--- src/rtl/seg7_pkg.sv ---
// Shared types and segment constants for the 7-segment display blocks.
// Segments are active-high with bit0 = a .. bit6 = g.
package seg7_pkg;

  typedef logic [3:0] bcd_t;

  localparam bcd_t BCD_MAX = 4'd9;

  localparam logic [6:0] SEG_0     = 7'h3F;
  localparam logic [6:0] SEG_1     = 7'h06;
  localparam logic [6:0] SEG_2     = 7'h5B;
  localparam logic [6:0] SEG_3     = 7'h4F;
  localparam logic [6:0] SEG_4     = 7'h66;
  localparam logic [6:0] SEG_5     = 7'h6D;
  localparam logic [6:0] SEG_6     = 7'h7D;
  localparam logic [6:0] SEG_7     = 7'h07;
  localparam logic [6:0] SEG_8     = 7'h7F;
  localparam logic [6:0] SEG_9     = 7'h6F;
  localparam logic [6:0] SEG_BLANK = 7'h00;

endpackage

--- src/rtl/bcd_digit.sv ---
// One BCD decade of a ripple up/down counter; carry_out doubles as borrow.
module bcd_digit
  import seg7_pkg::*;
(
  input  logic       clk,
  input  logic       reset,
  input  logic       clear,
  input  logic       step,
  input  logic       dir,
  input  logic       carry_in,
  output logic [3:0] value,
  output logic       carry_out
);

  logic stepping;

  assign stepping  = step && carry_in;
  assign carry_out = stepping && (dir ? (value == BCD_MAX) : (value == 4'd0));

  always_ff @(posedge clk) begin
    if (reset || clear) begin
      value <= 4'd0;
    end else if (stepping) begin
      if (dir) value <= (value == BCD_MAX) ? 4'd0 : value + 4'd1;
      else     value <= (value == 4'd0) ? BCD_MAX : value - 4'd1;
    end
  end

endmodule

--- src/rtl/seg7.sv ---
// BCD to 7-segment decoder (combinational); non-decimal codes go blank.
module seg7
  import seg7_pkg::*;
(
  input  logic [3:0] bcd,
  output logic [6:0] segments
);

  always_comb begin
    // NOTE: the default arm assigns the output on every path, so no latch is inferred.
    case (bcd)
      4'd0:    segments = SEG_0;
      4'd1:    segments = SEG_1;
      4'd2:    segments = SEG_2;
      4'd3:    segments = SEG_3;
      4'd4:    segments = SEG_4;
      4'd5:    segments = SEG_5;
      4'd6:    segments = SEG_6;
      4'd7:    segments = SEG_7;
      4'd8:    segments = SEG_8;
      4'd9:    segments = SEG_9;
      default: segments = SEG_BLANK;
    endcase
  end

endmodule

--- src/rtl/seg7_mux_counter.sv ---
// N-digit prescaled BCD up/down counter, time-multiplexed onto one 7-segment bus.
// Define SEG7_LEADING_ZERO_BLANK_EN to blank leading zero digits (digit0 always shown).
module seg7_mux_counter
  import seg7_pkg::*;
#(
  parameter int NUM_DIGITS = 4,
  parameter int PRESCALE   = 1000,
  parameter int SCAN_DIV   = 4
) (
  input  logic                  clk,
  input  logic                  reset,
  input  logic                  en,
  input  logic                  dir,
  input  logic                  clear,
  output logic [6:0]            segments,
  output logic [NUM_DIGITS-1:0] digit_en,
  output logic                  tick,
  output logic                  wrap
);

  localparam int PRE_W  = $clog2(PRESCALE);
  localparam int SCAN_W = (SCAN_DIV > 1) ? $clog2(SCAN_DIV) : 1;
  localparam int IDX_W  = (NUM_DIGITS > 1) ? $clog2(NUM_DIGITS) : 1;

  localparam logic [PRE_W-1:0]  PRE_LAST  = PRE_W'(PRESCALE - 1);
  localparam logic [SCAN_W-1:0] SCAN_LAST = SCAN_W'(SCAN_DIV - 1);
  localparam logic [IDX_W-1:0]  IDX_LAST  = IDX_W'(NUM_DIGITS - 1);

  logic [PRE_W-1:0]  presc;
  logic              step;
  bcd_t              digit [NUM_DIGITS];
  logic [NUM_DIGITS:0] carry;
  logic [SCAN_W-1:0] scan_cnt;
  logic [IDX_W-1:0]  scan_idx;
  bcd_t              sel_digit;
  logic              sel_blank;
  logic [6:0]        dec_seg;
  logic [6:0]        seg_next;

  // clear outranks the terminal cycle, so a coincident clear suppresses the step.
  assign step = en && !clear && (presc == PRE_LAST);

  always_ff @(posedge clk) begin
    // NOTE: sequential state uses non-blocking assignments so every register samples pre-edge values.
    if (reset || clear) begin
      presc <= '0;
    end else if (en) begin
      presc <= (presc == PRE_LAST) ? '0 : presc + 1'b1;
    end
  end

  assign carry[0] = 1'b1;

  for (genvar i = 0; i < NUM_DIGITS; i++) begin : g_digit
    bcd_digit u_digit (
      .clk       (clk),
      .reset     (reset),
      .clear     (clear),
      .step      (step),
      .dir       (dir),
      .carry_in  (carry[i]),
      .value     (digit[i]),
      .carry_out (carry[i+1])
    );
  end

  always_ff @(posedge clk) begin
    if (reset || clear) begin
      tick <= 1'b0;
      wrap <= 1'b0;
    end else begin
      tick <= step;
      wrap <= carry[NUM_DIGITS];
    end
  end

  // The scan free-runs independently of en and clear.
  always_ff @(posedge clk) begin
    if (reset) begin
      scan_cnt <= '0;
      scan_idx <= '0;
    end else if (scan_cnt == SCAN_LAST) begin
      scan_cnt <= '0;
      scan_idx <= (scan_idx == IDX_LAST) ? '0 : scan_idx + 1'b1;
    end else begin
      scan_cnt <= scan_cnt + 1'b1;
    end
  end

`ifdef SEG7_LEADING_ZERO_BLANK_EN
  logic [NUM_DIGITS-1:0] blank;

  always_comb begin
    logic seen;
    // NOTE: blocking assignments here build a top-down "non-zero seen" chain within one evaluation.
    seen  = 1'b0;
    blank = '0;
    for (int i = NUM_DIGITS - 1; i >= 1; i--) begin
      if (digit[i] != 4'd0) seen = 1'b1;
      blank[i] = !seen;
    end
  end
`endif

  always_comb begin
    sel_digit = '0;
    sel_blank = 1'b0;
    for (int i = 0; i < NUM_DIGITS; i++) begin
      if (scan_idx == IDX_W'(i)) begin
        sel_digit = digit[i];
`ifdef SEG7_LEADING_ZERO_BLANK_EN
        sel_blank = blank[i];
`endif
      end
    end
  end

  seg7 u_seg7 (
    .bcd      (sel_digit),
    .segments (dec_seg)
  );

  assign seg_next = sel_blank ? SEG_BLANK : dec_seg;

  // Enable and segments are registered together from the same index, keeping them aligned.
  always_ff @(posedge clk) begin
    if (reset) begin
      segments <= '0;
      digit_en <= '0;
    end else begin
      segments <= seg_next;
      digit_en <= NUM_DIGITS'(1) << scan_idx;
    end
  end

endmodule

--- config.mk ---
export PLATFORM = asap7
export DESIGN_NAME = seg7_mux_counter
export DESIGN_NICKNAME = d
export VERILOG_FILES = /design/src/rtl/seg7_pkg.sv /design/src/rtl/bcd_digit.sv /design/src/rtl/seg7.sv /design/src/rtl/seg7_mux_counter.sv
export SDC_FILE = /design/constraint.sdc
export NUM_CORES = 1
export LEC_CHECK = 0
export ABC_AREA = 1
export BUFFER_PORTS_ARGS = -buffer_cell BUFx2_ASAP7_75t_R
export CORE_ASPECT_RATIO = 0.8
export CORE_MARGIN = 1.2
export CORE_UTILIZATION = 25
export CORNER = TC
export DETAILED_ROUTE_END_ITERATION = 12
export PLACE_DENSITY = 0.47
export SETUP_SLACK_MARGIN = 10.0
export SYNTH_ARGS = -nofsm -noshare
export SYNTH_HDL_FRONTEND = slang
export SYNTH_SLANG_ARGS = --single-unit
--- constraint.sdc ---
# times in ps, capacitances in fF
create_clock -name clk -period 360 [get_ports clk]
set_input_delay 90 -clock clk [delete_from_list [all_inputs] [get_ports clk]]
set_output_delay 90 -clock clk [all_outputs]
set_load 1 [all_outputs]
==> results of run 1 <==
area by class of cell:
class	instances	share of cell area, %
multi-input combinational	242	54.8
sequential	43	27.5
inverter	59	6.27
tap	84	5.38
timing repair buffer	24	4.19
clock buffer	7	1.82
synth_stat cells (7+ instances only):
cell      number
AND3x1        25
AOI21x1       26
NAND3x1        8
AND2x2         7
INVx1         55
NOR2x1        33
OR3x1         11
XOR2x2         8
DFFHQNx1      43
OAI21x1       17
NOR2x2         7
OA21x2         8
NAND2x1       48
AO21x1        25
power by group through the flow:
stage	combinational, mW	sequential, mW	clock (mW)
final	0.0216	0.144	0.0873
after detailed placement	0.0219	0.150	0
after global placement	0.0218	0.150	0
after floorplan	0.0175	0.150	0
after CTS	0.0219	0.144	0.0897
after global routing	0.0231	0.144	0.0943
registers in the layout, summed over array words and instances (netlist names):
signal                 count
tick                       1
segments                   7
presc                     10
g_digit.u_digit.value     16
scan_idx                   2
wrap                       1
digit_en                   4
scan_cnt                   2
cell usage in the layout (no fill, tap or decap), types with 2 or more instances in the layout:
cell type,Yosys,final
BUFx4,0,5
OA21x2,8,8
AND3x1,25,25
BUFx3,2,6
INVx2,2,2
OAI21x1,17,17
NAND2x1,48,48
AO22x1,2,2
NOR2x1,33,33
DFFHQNx1,43,43
AND4x1,4,4
BUFx2,4,17
NOR2x2,7,7
XOR2x2,8,8
NAND3x1,8,8
AO21x1,25,25
INVx1,55,55
OR3x1,11,11
AND2x2,7,7
NOR3x1,4,4
NAND2x2,4,4
AOI21x1,26,26
cells by family after synthesis:
kind of cell           synth area share, %
AO/OA/AOI/OAI                         20.7
XOR/XNOR                              3.09
AND/OR/NAND/NOR                       36.4
flip-flops                            30.2
buffers and inverters                 9.62
through the flow:
stage / power [mW] / hold WS, ps / util, % / std cells / cell area [µm²]
2_1_floorplan: 0.167 / 59.5 / - / 353 / 41.5
3_3_place_gp: 0.172 / 61.4 / 27.5 / 452 / 44.7
3_5_place_dp: 0.172 / 62.3 / 27.5 / 452 / 44.7
4_1_cts: 0.256 / 50.7 / 28.0 / 459 / 45.6
5_1_grt: 0.262 / 48.9 / 28.0 / 459 / 45.6
6_report: 0.253 / 50.8 / 28.0 / 459 / 45.6
final timing paths:
| path | cells past startpoint | to | slack, ps |
|---|---|---|---|
| worst max-delay path | 7 | segments[6] | 74 |
| worst min-delay path | 2 | digit_en[3] | 51 |
| worst max register to register | 7 | segments[6] | 74 |
| worst min register to register | 1 | scan_cnt[0] | 62 |
routing by layer:
metal,GRT usage (%),vias up
M7,0,-
M6,0,0
M5,1.15,0
M4,0.988,16
M3,6.64,99
M2,9.61,1384
M1,-,1174
==> impl_results.md, run 1 <==
* CTS resizes at 0
* Uppermost routed layer: M5
* Sequential area share after synthesis at 30.2%
* Path type of the worst setup path: reg2reg
* Die area at 234 µm²
* Cell variety after synth at 30
* CTS Buf Count at 5
* Period utilisation layout at 79.3%
* Vias per cell at slightly below 6
* Post-Syn Area at 41.5 µm²
* Multi-input logic area at between 20 and 25 µm²
* Ys flop type: DFFHQNx1
* Hold Vio Cnt, Final at 0
* Maxcap violations at 0
* Share of layout cells above drive strength 1 at 19.5%
* Routability cong. at 0.550
* CTS root buf: BUFx4
* Status: complete, no violations
* Power Dens Cells at between 5000 and 6000 mW/mm²
* Internal cell power at 0.192 mW
* # DRC at 0
* Global route overflow at 0
* Hold Path Class: in2reg
* Crit-path cells: BUFx3, AND3x1, INVx1, AOI21x1, NOR2x2, OAI21x1, NOR2x2
* CP most frequent cell: NOR2x2
* Sum of negative setup slack at 0 ps
* Syn Area/Cell at 0.118 µm²
* Clock slew at the register clock pins of the worst setup and hold paths at 24 ps
* Switching power at 0.0608 mW
* Placement row count at 42
* Maximum single-stage delay on the critical path at 77 ps
* CTS tree: built
* Gr usage total at approximately 3.8%
* Largest net degree at the start of global routing at 14
* Yosys top cell area share at between 30% and 40%
* First-pass GRT wire length at 1160 µm
* Slew at the pin with the worst max-slew slack at 109 ps
* DRT Pass-1 Iters at 2
* Worst slew margin at around 66%
* Asr flop ratio synth at 0%
* WP data required at 412 ps
* M2 wire length at 329 µm
* Clock Latency Late Sink at 58 ps
* Drt wl/cell at ~1.5 µm
* Seq pwr share at 57.0%
* Power share of the clock group at around a third
* M4 WL post-DR at 38 µm
* Detailed placement HPWL at 558 µm
* Die Y at 13.9 µm
* Post-synth net total at about 360
* Net count, final at 380
* Final wirelength at just under 700 µm
* CP startpoint: scan_idx[0]
* Post-route setup slack at 74.4 ps
* # hold bufs at CTS at 0
* CP endpoint kind: flip-flop
* CP top delay family: compound AO/OA/AOI/OAI gates
* Hold Crit Start: reset
* Post-synthesis register bit count at 43
* M3 WL at around 300 µm
* Net Sw Frac at around 24%
* CTS Buffer Depth at 2
* Core ar. at 163 µm²
* Port buffer count at 17
* Final setup violation count at 0
* Max frequency at 3.50 GHz
* Register area at ~13 µm²
* CP Buf/Inv Count at 2
* Setup WS pre-CTS at between 40 and 50 ps
* Post-CTS Setup Bufs at 0
* Area contributors post-synth: DFFHQNx1 (30%), NAND2x1 (10%), AOI21x1 (7.3%)
* Horiz. Die Dim at 16.8 µm
* Clock Skew at roughly 3.5 ps
* CP startpoint kind: flip-flop
* Combinational share of power at between 8 and 9%
* Leakage at 41.5 nW
* R2R Path Start: scan_idx[0]
* DRT iter0 DRCs at 57
* FILL cells at roughly 720
* Vias in the first global route at 2,538
* Worst EP arrival at 337 ps
* Minimum clock period at 286 ps
* N_diodes at 0
* VDD IR max at 0.00142 V
* H-tree levels at 2
* Starting density of the core at 25.5%
* Max-slew violations at 0
* DR vias at 2,673
* Synth area leader: DFFHQNx1
* I/O Pins at 18
* Yosys warns at 1
* Layout Area Growth over Synthesis at 9.77%
* Slowest-stage cell, CP: DFFHQNx1
* Clock sinks at between 40 and 50
* ANT nets after route at 0
* Gate Count Post-Synth at between 300 and 400
* CP Max Fanout at 9
* RSZ-0062 raised after global routing: false
Note: power is estimated with default switching activity, not from simulation.
==> run 2: changes to the inputs <==
- PLACE_DENSITY: 0.47 -> 0.48
- clock period: 360 -> 250 ps (I/O delays scaled with it)
==> impl_results.md, run 2 (synthesis gave the netlist of run 1 again) <==
* Hold Path Depth at 2
* CP endpoint kind: flip-flop
* Top reg by flops: g_digit.u_digit.value
* Core ar. at 163 µm²
* FILL cells at around 800
* CTS root buf: BUFx4
* Period utilisation layout at 102%
* Share of layout cells above drive strength 1 at 35.5%
* R2R depth at 10
* Area after DPL at roughly 50 µm²
* CTS Buffer Depth at 2
* Maxcap violations at 0
* VDD IR max at 0.00260 V
* CTS Buf Count at 5
* Slew at the pin with the worst max-slew slack at 87.2 ps
* Clock sinks at 43
* Final non-filler cell total at 524
* Top flop regs: g_digit.u_digit.value: 16 flops, presc: 10 flops, segments: 7 flops
* Clock Skew at 3.14 ps
* Hold Vio Cnt, Final at 0
* Drt wl/cell at 1.50 µm
* H-tree levels at 2
* Final non-filler cell area at 52.6 µm²
* Gr usage total at 4.25%
* Final wirelength at 784 µm
* Worst EP arrival at 304 ps
* DR vias at approximately 3k
* WP data required at 300 ps
* First-pass GRT wire length at 1300 µm
* Leakage at ~56 nW
* Largest net degree at the start of global routing at 14
* Horiz. Die Dim at 16.8 µm
* Net count, final at 444
* Die area at 234 µm²
* DRT Pass-1 Iters at 3
* Final setup violation count at 6
* Max-slew violations at 0
* Hold Crit Start: reset
* Placement row count at 42
* Hold EP: digit_en[3]
* # hold bufs at CTS at 0
* CP Max Fanout at 6
* Commonest non-fill, non-tap cell in the layout: BUFx3
* R2r endpoint: segments[2]
* R2R Path Start: scan_idx[0]
* Highest-count cells in the layout ignoring fill and taps: BUFx3 (63), INVx1 (47), NAND2x1 (46), DFFHQNx1 (41), NOR2x1 (31)
* Global route overflow at 0
* Path type of the worst setup path: reg2reg
* ANT nets after route at 0
* Starting density of the core at 25.5%
* RSZ-0062 raised after global routing: true
* Post-route setup slack at -4.36 ps
* Failing checks: setup timing
* Multi-input logic area at 25.5 µm²
* Clock Latency Late Sink at roughly 60 ps
* Vias in the first global route at 2,851
* Setup slack, reg-to-reg at -4 ps
* CTS tree: built
* Layout Area Growth over Synthesis at 26.8%
* Worst slew margin at 72.8%
* I/O Pins at 18
* M2 wire length at 364 µm
* Max FFs per register at 16
* Minimum clock period at ~250 ps
* Detailed placement HPWL at roughly 630 µm
* Power Dens Cells at 7880 mW/mm²
* Vias per cell at just under 6
* Routability cong. at 0.527
* M3 WL at 360 µm
* Die Y at 13.9 µm
* Port buffer count at 17
* DRT iter0 DRCs at 47
* N_diodes at 0
* M4 WL post-DR at 38 µm
* Status: finished with violations
* Placed Cells at 507
* CP startpoint kind: flip-flop
* Hold Path Class: in2reg
* Register area at 12.6 µm²
* Max frequency at approximately 3.9 GHz
* Clock slew at the register clock pins of the worst setup and hold paths at ~26 ps
* # DRC at 0
[run 2: cell types whose count changed in the layout (fill, tap and decap cells not counted), moves of 7 or more]
cell / delta
BUFx3: +57
INVx1: -8
BUFx6f: +7
INVx2: +7
[run 2: final cells by class]
| cell class | instances | share of cell area, % |
|---|---|---|
| inverters | 59 | 5.68 |
| repair buffers | 88 | 15.0 |
| flip-flops and latches | 43 | 23.9 |
| multi-input cells | 242 | 48.4 |
| well taps | 84 | 4.65 |
| clock buffers | 8 | 2.33 |
[run 2: how the worst max path moves through the flow]
| stage | from | end | slack, ps | cells past startpoint |
|---|---|---|---|---|
| finish | scan_idx[0] | segments[2] | -4 | 10 |
| floorplan | presc[0] | presc[9] | -20 | 9 |
| global placement | scan_idx[0] | segments[0] | -15 | 8 |
| global route | scan_idx[0] | segments[2] | -15 | 10 |
| CTS | scan_idx[0] | segments[2] | -4 | 10 |
| detailed placement | scan_idx[0] | segments[0] | -18 | 8 |
[run 2: power by group]
group | total [mW] | switching, mW | internal [mW]
logic | 0.0399 | 0.0230 | 0.0168
clock network | 0.168 | 0.0717 | 0.0966
registers | 0.207 | 0.00174 | 0.205
[run 2: metrics by stage]
step / TNS (ps) / hold WS [ps] / power (mW) / util (%) / setup WS (ps)
floorplan: -68.7 / 59.5 / 0.242 / - / -19.8
global placement: -88.6 / 61.8 / 0.254 / 30.8 / -15.0
detailed placement: -107 / 62.3 / 0.254 / 30.8 / -18.3
CTS: -20.0 / 19.9 / 0.420 / 32.0 / -4.45
global route: -143 / 18.6 / 0.427 / 32.3 / -14.5
finish: -20.3 / 20.8 / 0.415 / 32.3 / -4.36
[run 2: repair_timing]
| item | 4_1_cts | 5_1_grt |
|---|---|---|
| gates resized for setup | 4 | 5 |
| endpoints found under the setup margin | 23 | 25 |
| pin swaps | 22 | 15 |
| cloned | 0 | 0 |
| setup buffers | 5 | 4 |
[run 2: per-layer routing]
metal  track usage (%)  part of all wire, %  up-vias
M7                   0                    0        -
M4                1.00                  4.8       15
M5                1.52                  2.7        0
M1                   -                    -     1301
M2                10.1                   46     1628
M6                   0                    0        0
M3                8.05                   46       82
[run 2: worst max-delay path, cell delays in order, from the launching register on]
cell and delay [ps]:
DFFHQNx2 66, BUFx6f 24, INVx8 9, NOR2x2 12, NAND2x1 16, AND3x2 33, NAND2x2 15, NOR2x2 15
OAI21x1 14, BUFx3 26, AOI21x1 12
==> run 3: changes to the inputs <==
- CORE_ASPECT_RATIO: 0.8 -> 0.9
==> impl_results.md, run 3 (synthesis gave the netlist of run 1 again) <==
* Status: complete, no violations
* DRT iter0 DRCs at 9
* CP startpoint kind: flip-flop
* CP endpoint kind: flip-flop
* DRT Pass-1 Iters at 2
* DR vias at 2,917
* Internal cell power at around 0.28 mW
* Commonest non-fill, non-tap cell in the layout: BUFx3
* Period utilisation layout at approximately 100%
* Routability cong. at 0.539
* M3 WL at 375 µm
* Die Y at 14.6 µm
* Placement row count at 44
* Placed Cells at 512
* Highest-count cells in the layout ignoring fill and taps: BUFx3 (59), INVx1 (46), NAND2x1 (44), DFFHQNx1 (43), NOR2x1 (30)
* Share of layout cells above drive strength 1 at 35.8%
* CP Max Fanout at 6
* Setup WS pre-CTS at -17.5 ps
* N_diodes at 0
* Clock sinks at 43
* Power Dens Cells at 7190 mW/mm²
* Horiz. Die Dim at 16.0 µm
* Max FFs per register at 16
* Net count, final at 442
* CTS Buffer Depth at 2
* Die area at 234 µm²
* CTS root buf: BUFx4
* Slew at the pin with the worst max-slew slack at roughly 83 ps
* Max frequency at 4.01 GHz
* Layout Area Growth over Synthesis at 26.9%
* Port buffer count at 17
* Clock Skew at 2.98 ps
* # hold bufs at CTS at 0
* Combinational share of power at 10.6%
* Final non-filler cell area at 52.7 µm²
* Minimum clock period at 249 ps
* Top flop regs: g_digit.u_digit.value: 16 flops, presc: 10 flops, segments: 7 flops
* Gr usage total at 4.13%
* Hold Path Class: in2reg
* WP data required at around 300 ps
* Switching power at roughly 0.095 mW
* VDD IR max at 0.00253 V
* ANT nets after route at 0
* Net Sw Frac at 25.1%
* Worst EP arrival at 298 ps
* Path type of the worst setup path: reg2reg
* Clock Latency Late Sink at 57 ps
* H-tree levels at 2
* CTS tree: built
* CTS Buf Count at 5
* Drt wl/cell at approximately 1.5 µm
* Top reg by flops: g_digit.u_digit.value
* RSZ-0062 raised after global routing: true
* M2 wire length at 352 µm
* Max-slew violations at 0
* Power share of the clock group at 34.8%
* Hold Vio Cnt, Final at 0
* Worst slew margin at between 70% and 80%
* Vias per cell at 5.55
* Sum of negative setup slack at 0 ps
* Largest net degree at the start of global routing at 14
* Final non-filler cell total at approximately 530
* Vias in the first global route at about 2.9k
* Final wirelength at about 770 µm
* Final setup violation count at 0
* Seq pwr share at 54.6%
* Detailed placement HPWL at 627 µm
* Global route overflow at 0
* Area after DPL at between 50 and 60 µm²
* M4 WL post-DR at 23 µm
* Maxcap violations at 0
* # DRC at 0
* Starting density of the core at 25.9%
* Post-route setup slack at 0.694 ps
* Clock slew at the register clock pins of the worst setup and hold paths at approximately 26 ps
* First-pass GRT wire length at 1270 µm
* Core ar. at between 150 and 200 µm²
* I/O Pins at 18
* Leakage at 56.3 nW
==> run 3: changes by cell type in the layout (fill, tap and decap cells not counted), moves of 2 or more <==
cell      delta
DFFHQNx1     +2
BUFx3        -4
NAND2x1      -2
BUFx6f       +2
NAND2x2      +2
DFFHQNx2     -2
==> run 3: through the flow <==
step	util [%]	hold slack [ps]	power, mW
after floorplan	-	59.5	0.242
after CTS	32.6	21.3	0.383
after detailed placement	31.5	61.4	0.254
after global placement	31.5	61.4	0.254
after global routing	32.8	21.5	0.389
final	32.8	21.4	0.379
==> run 3: what timing repair did <==
action	4_1_cts	5_1_grt
setup buffers	4	2
gates resized for setup	9	4
endpoints found under the setup margin	25	25
pin swaps	26	18
==> run 3: worst paths after layout <==
kind                     from          end  slack (ps)  depth (start not counted)
hold / removal          reset  digit_en[3]          21                          2
hold reg to reg   scan_cnt[0]  scan_cnt[0]          61                          1
setup / recovery  scan_idx[0]  segments[1]         0.7                         11
setup reg to reg  scan_idx[0]  segments[1]         0.7                         11
==> run 3: final cells by class <==
type,instances,area [µm²]
Clock buffer,7,0.831
Clock inverter,1,0.0729
Fill cell,816,108
Inverter,59,3.00
Multi-Input combinational cell,242,25.8
Sequential cell,43,12.5
Tap cell,88,2.57
Timing Repair Buffer,86,7.86
==> run 3: worst max-delay path, stage by stage (launching register included) <==
cell and delay [ps]:
DFFHQNx1 60, BUFx6f 25, INVx8 9, NOR2x2 12, BUFx3 21, NAND2x1 11
NAND2x1 11, AO21x2 30, INVx2 11, AOI21x1 13, BUFx3 24, AOI21x1 12
==> run 3: power by group through the flow <==
stage                     logic [mW]  registers, mW  clock network, mW
after floorplan               0.0263          0.215                  0
after global placement        0.0385          0.216                  0
after detailed placement      0.0386          0.216                  0
after CTS                     0.0403          0.207              0.136
after global routing          0.0422          0.207              0.140
final                         0.0400          0.207              0.132
==> run 3: routing by layer <==
metal | vias to the layer above | track usage (%) | part of all wire (%)
M7 | - | 0 | 0
M6 | 0 | 0 | 0
M5 | 0 | 1.23 | 2.2
M4 | 13 | 0.888 | 3.0
M3 | 55 | 8.48 | 49
M2 | 1552 | 9.31 | 46
M1 | 1297 | - | -
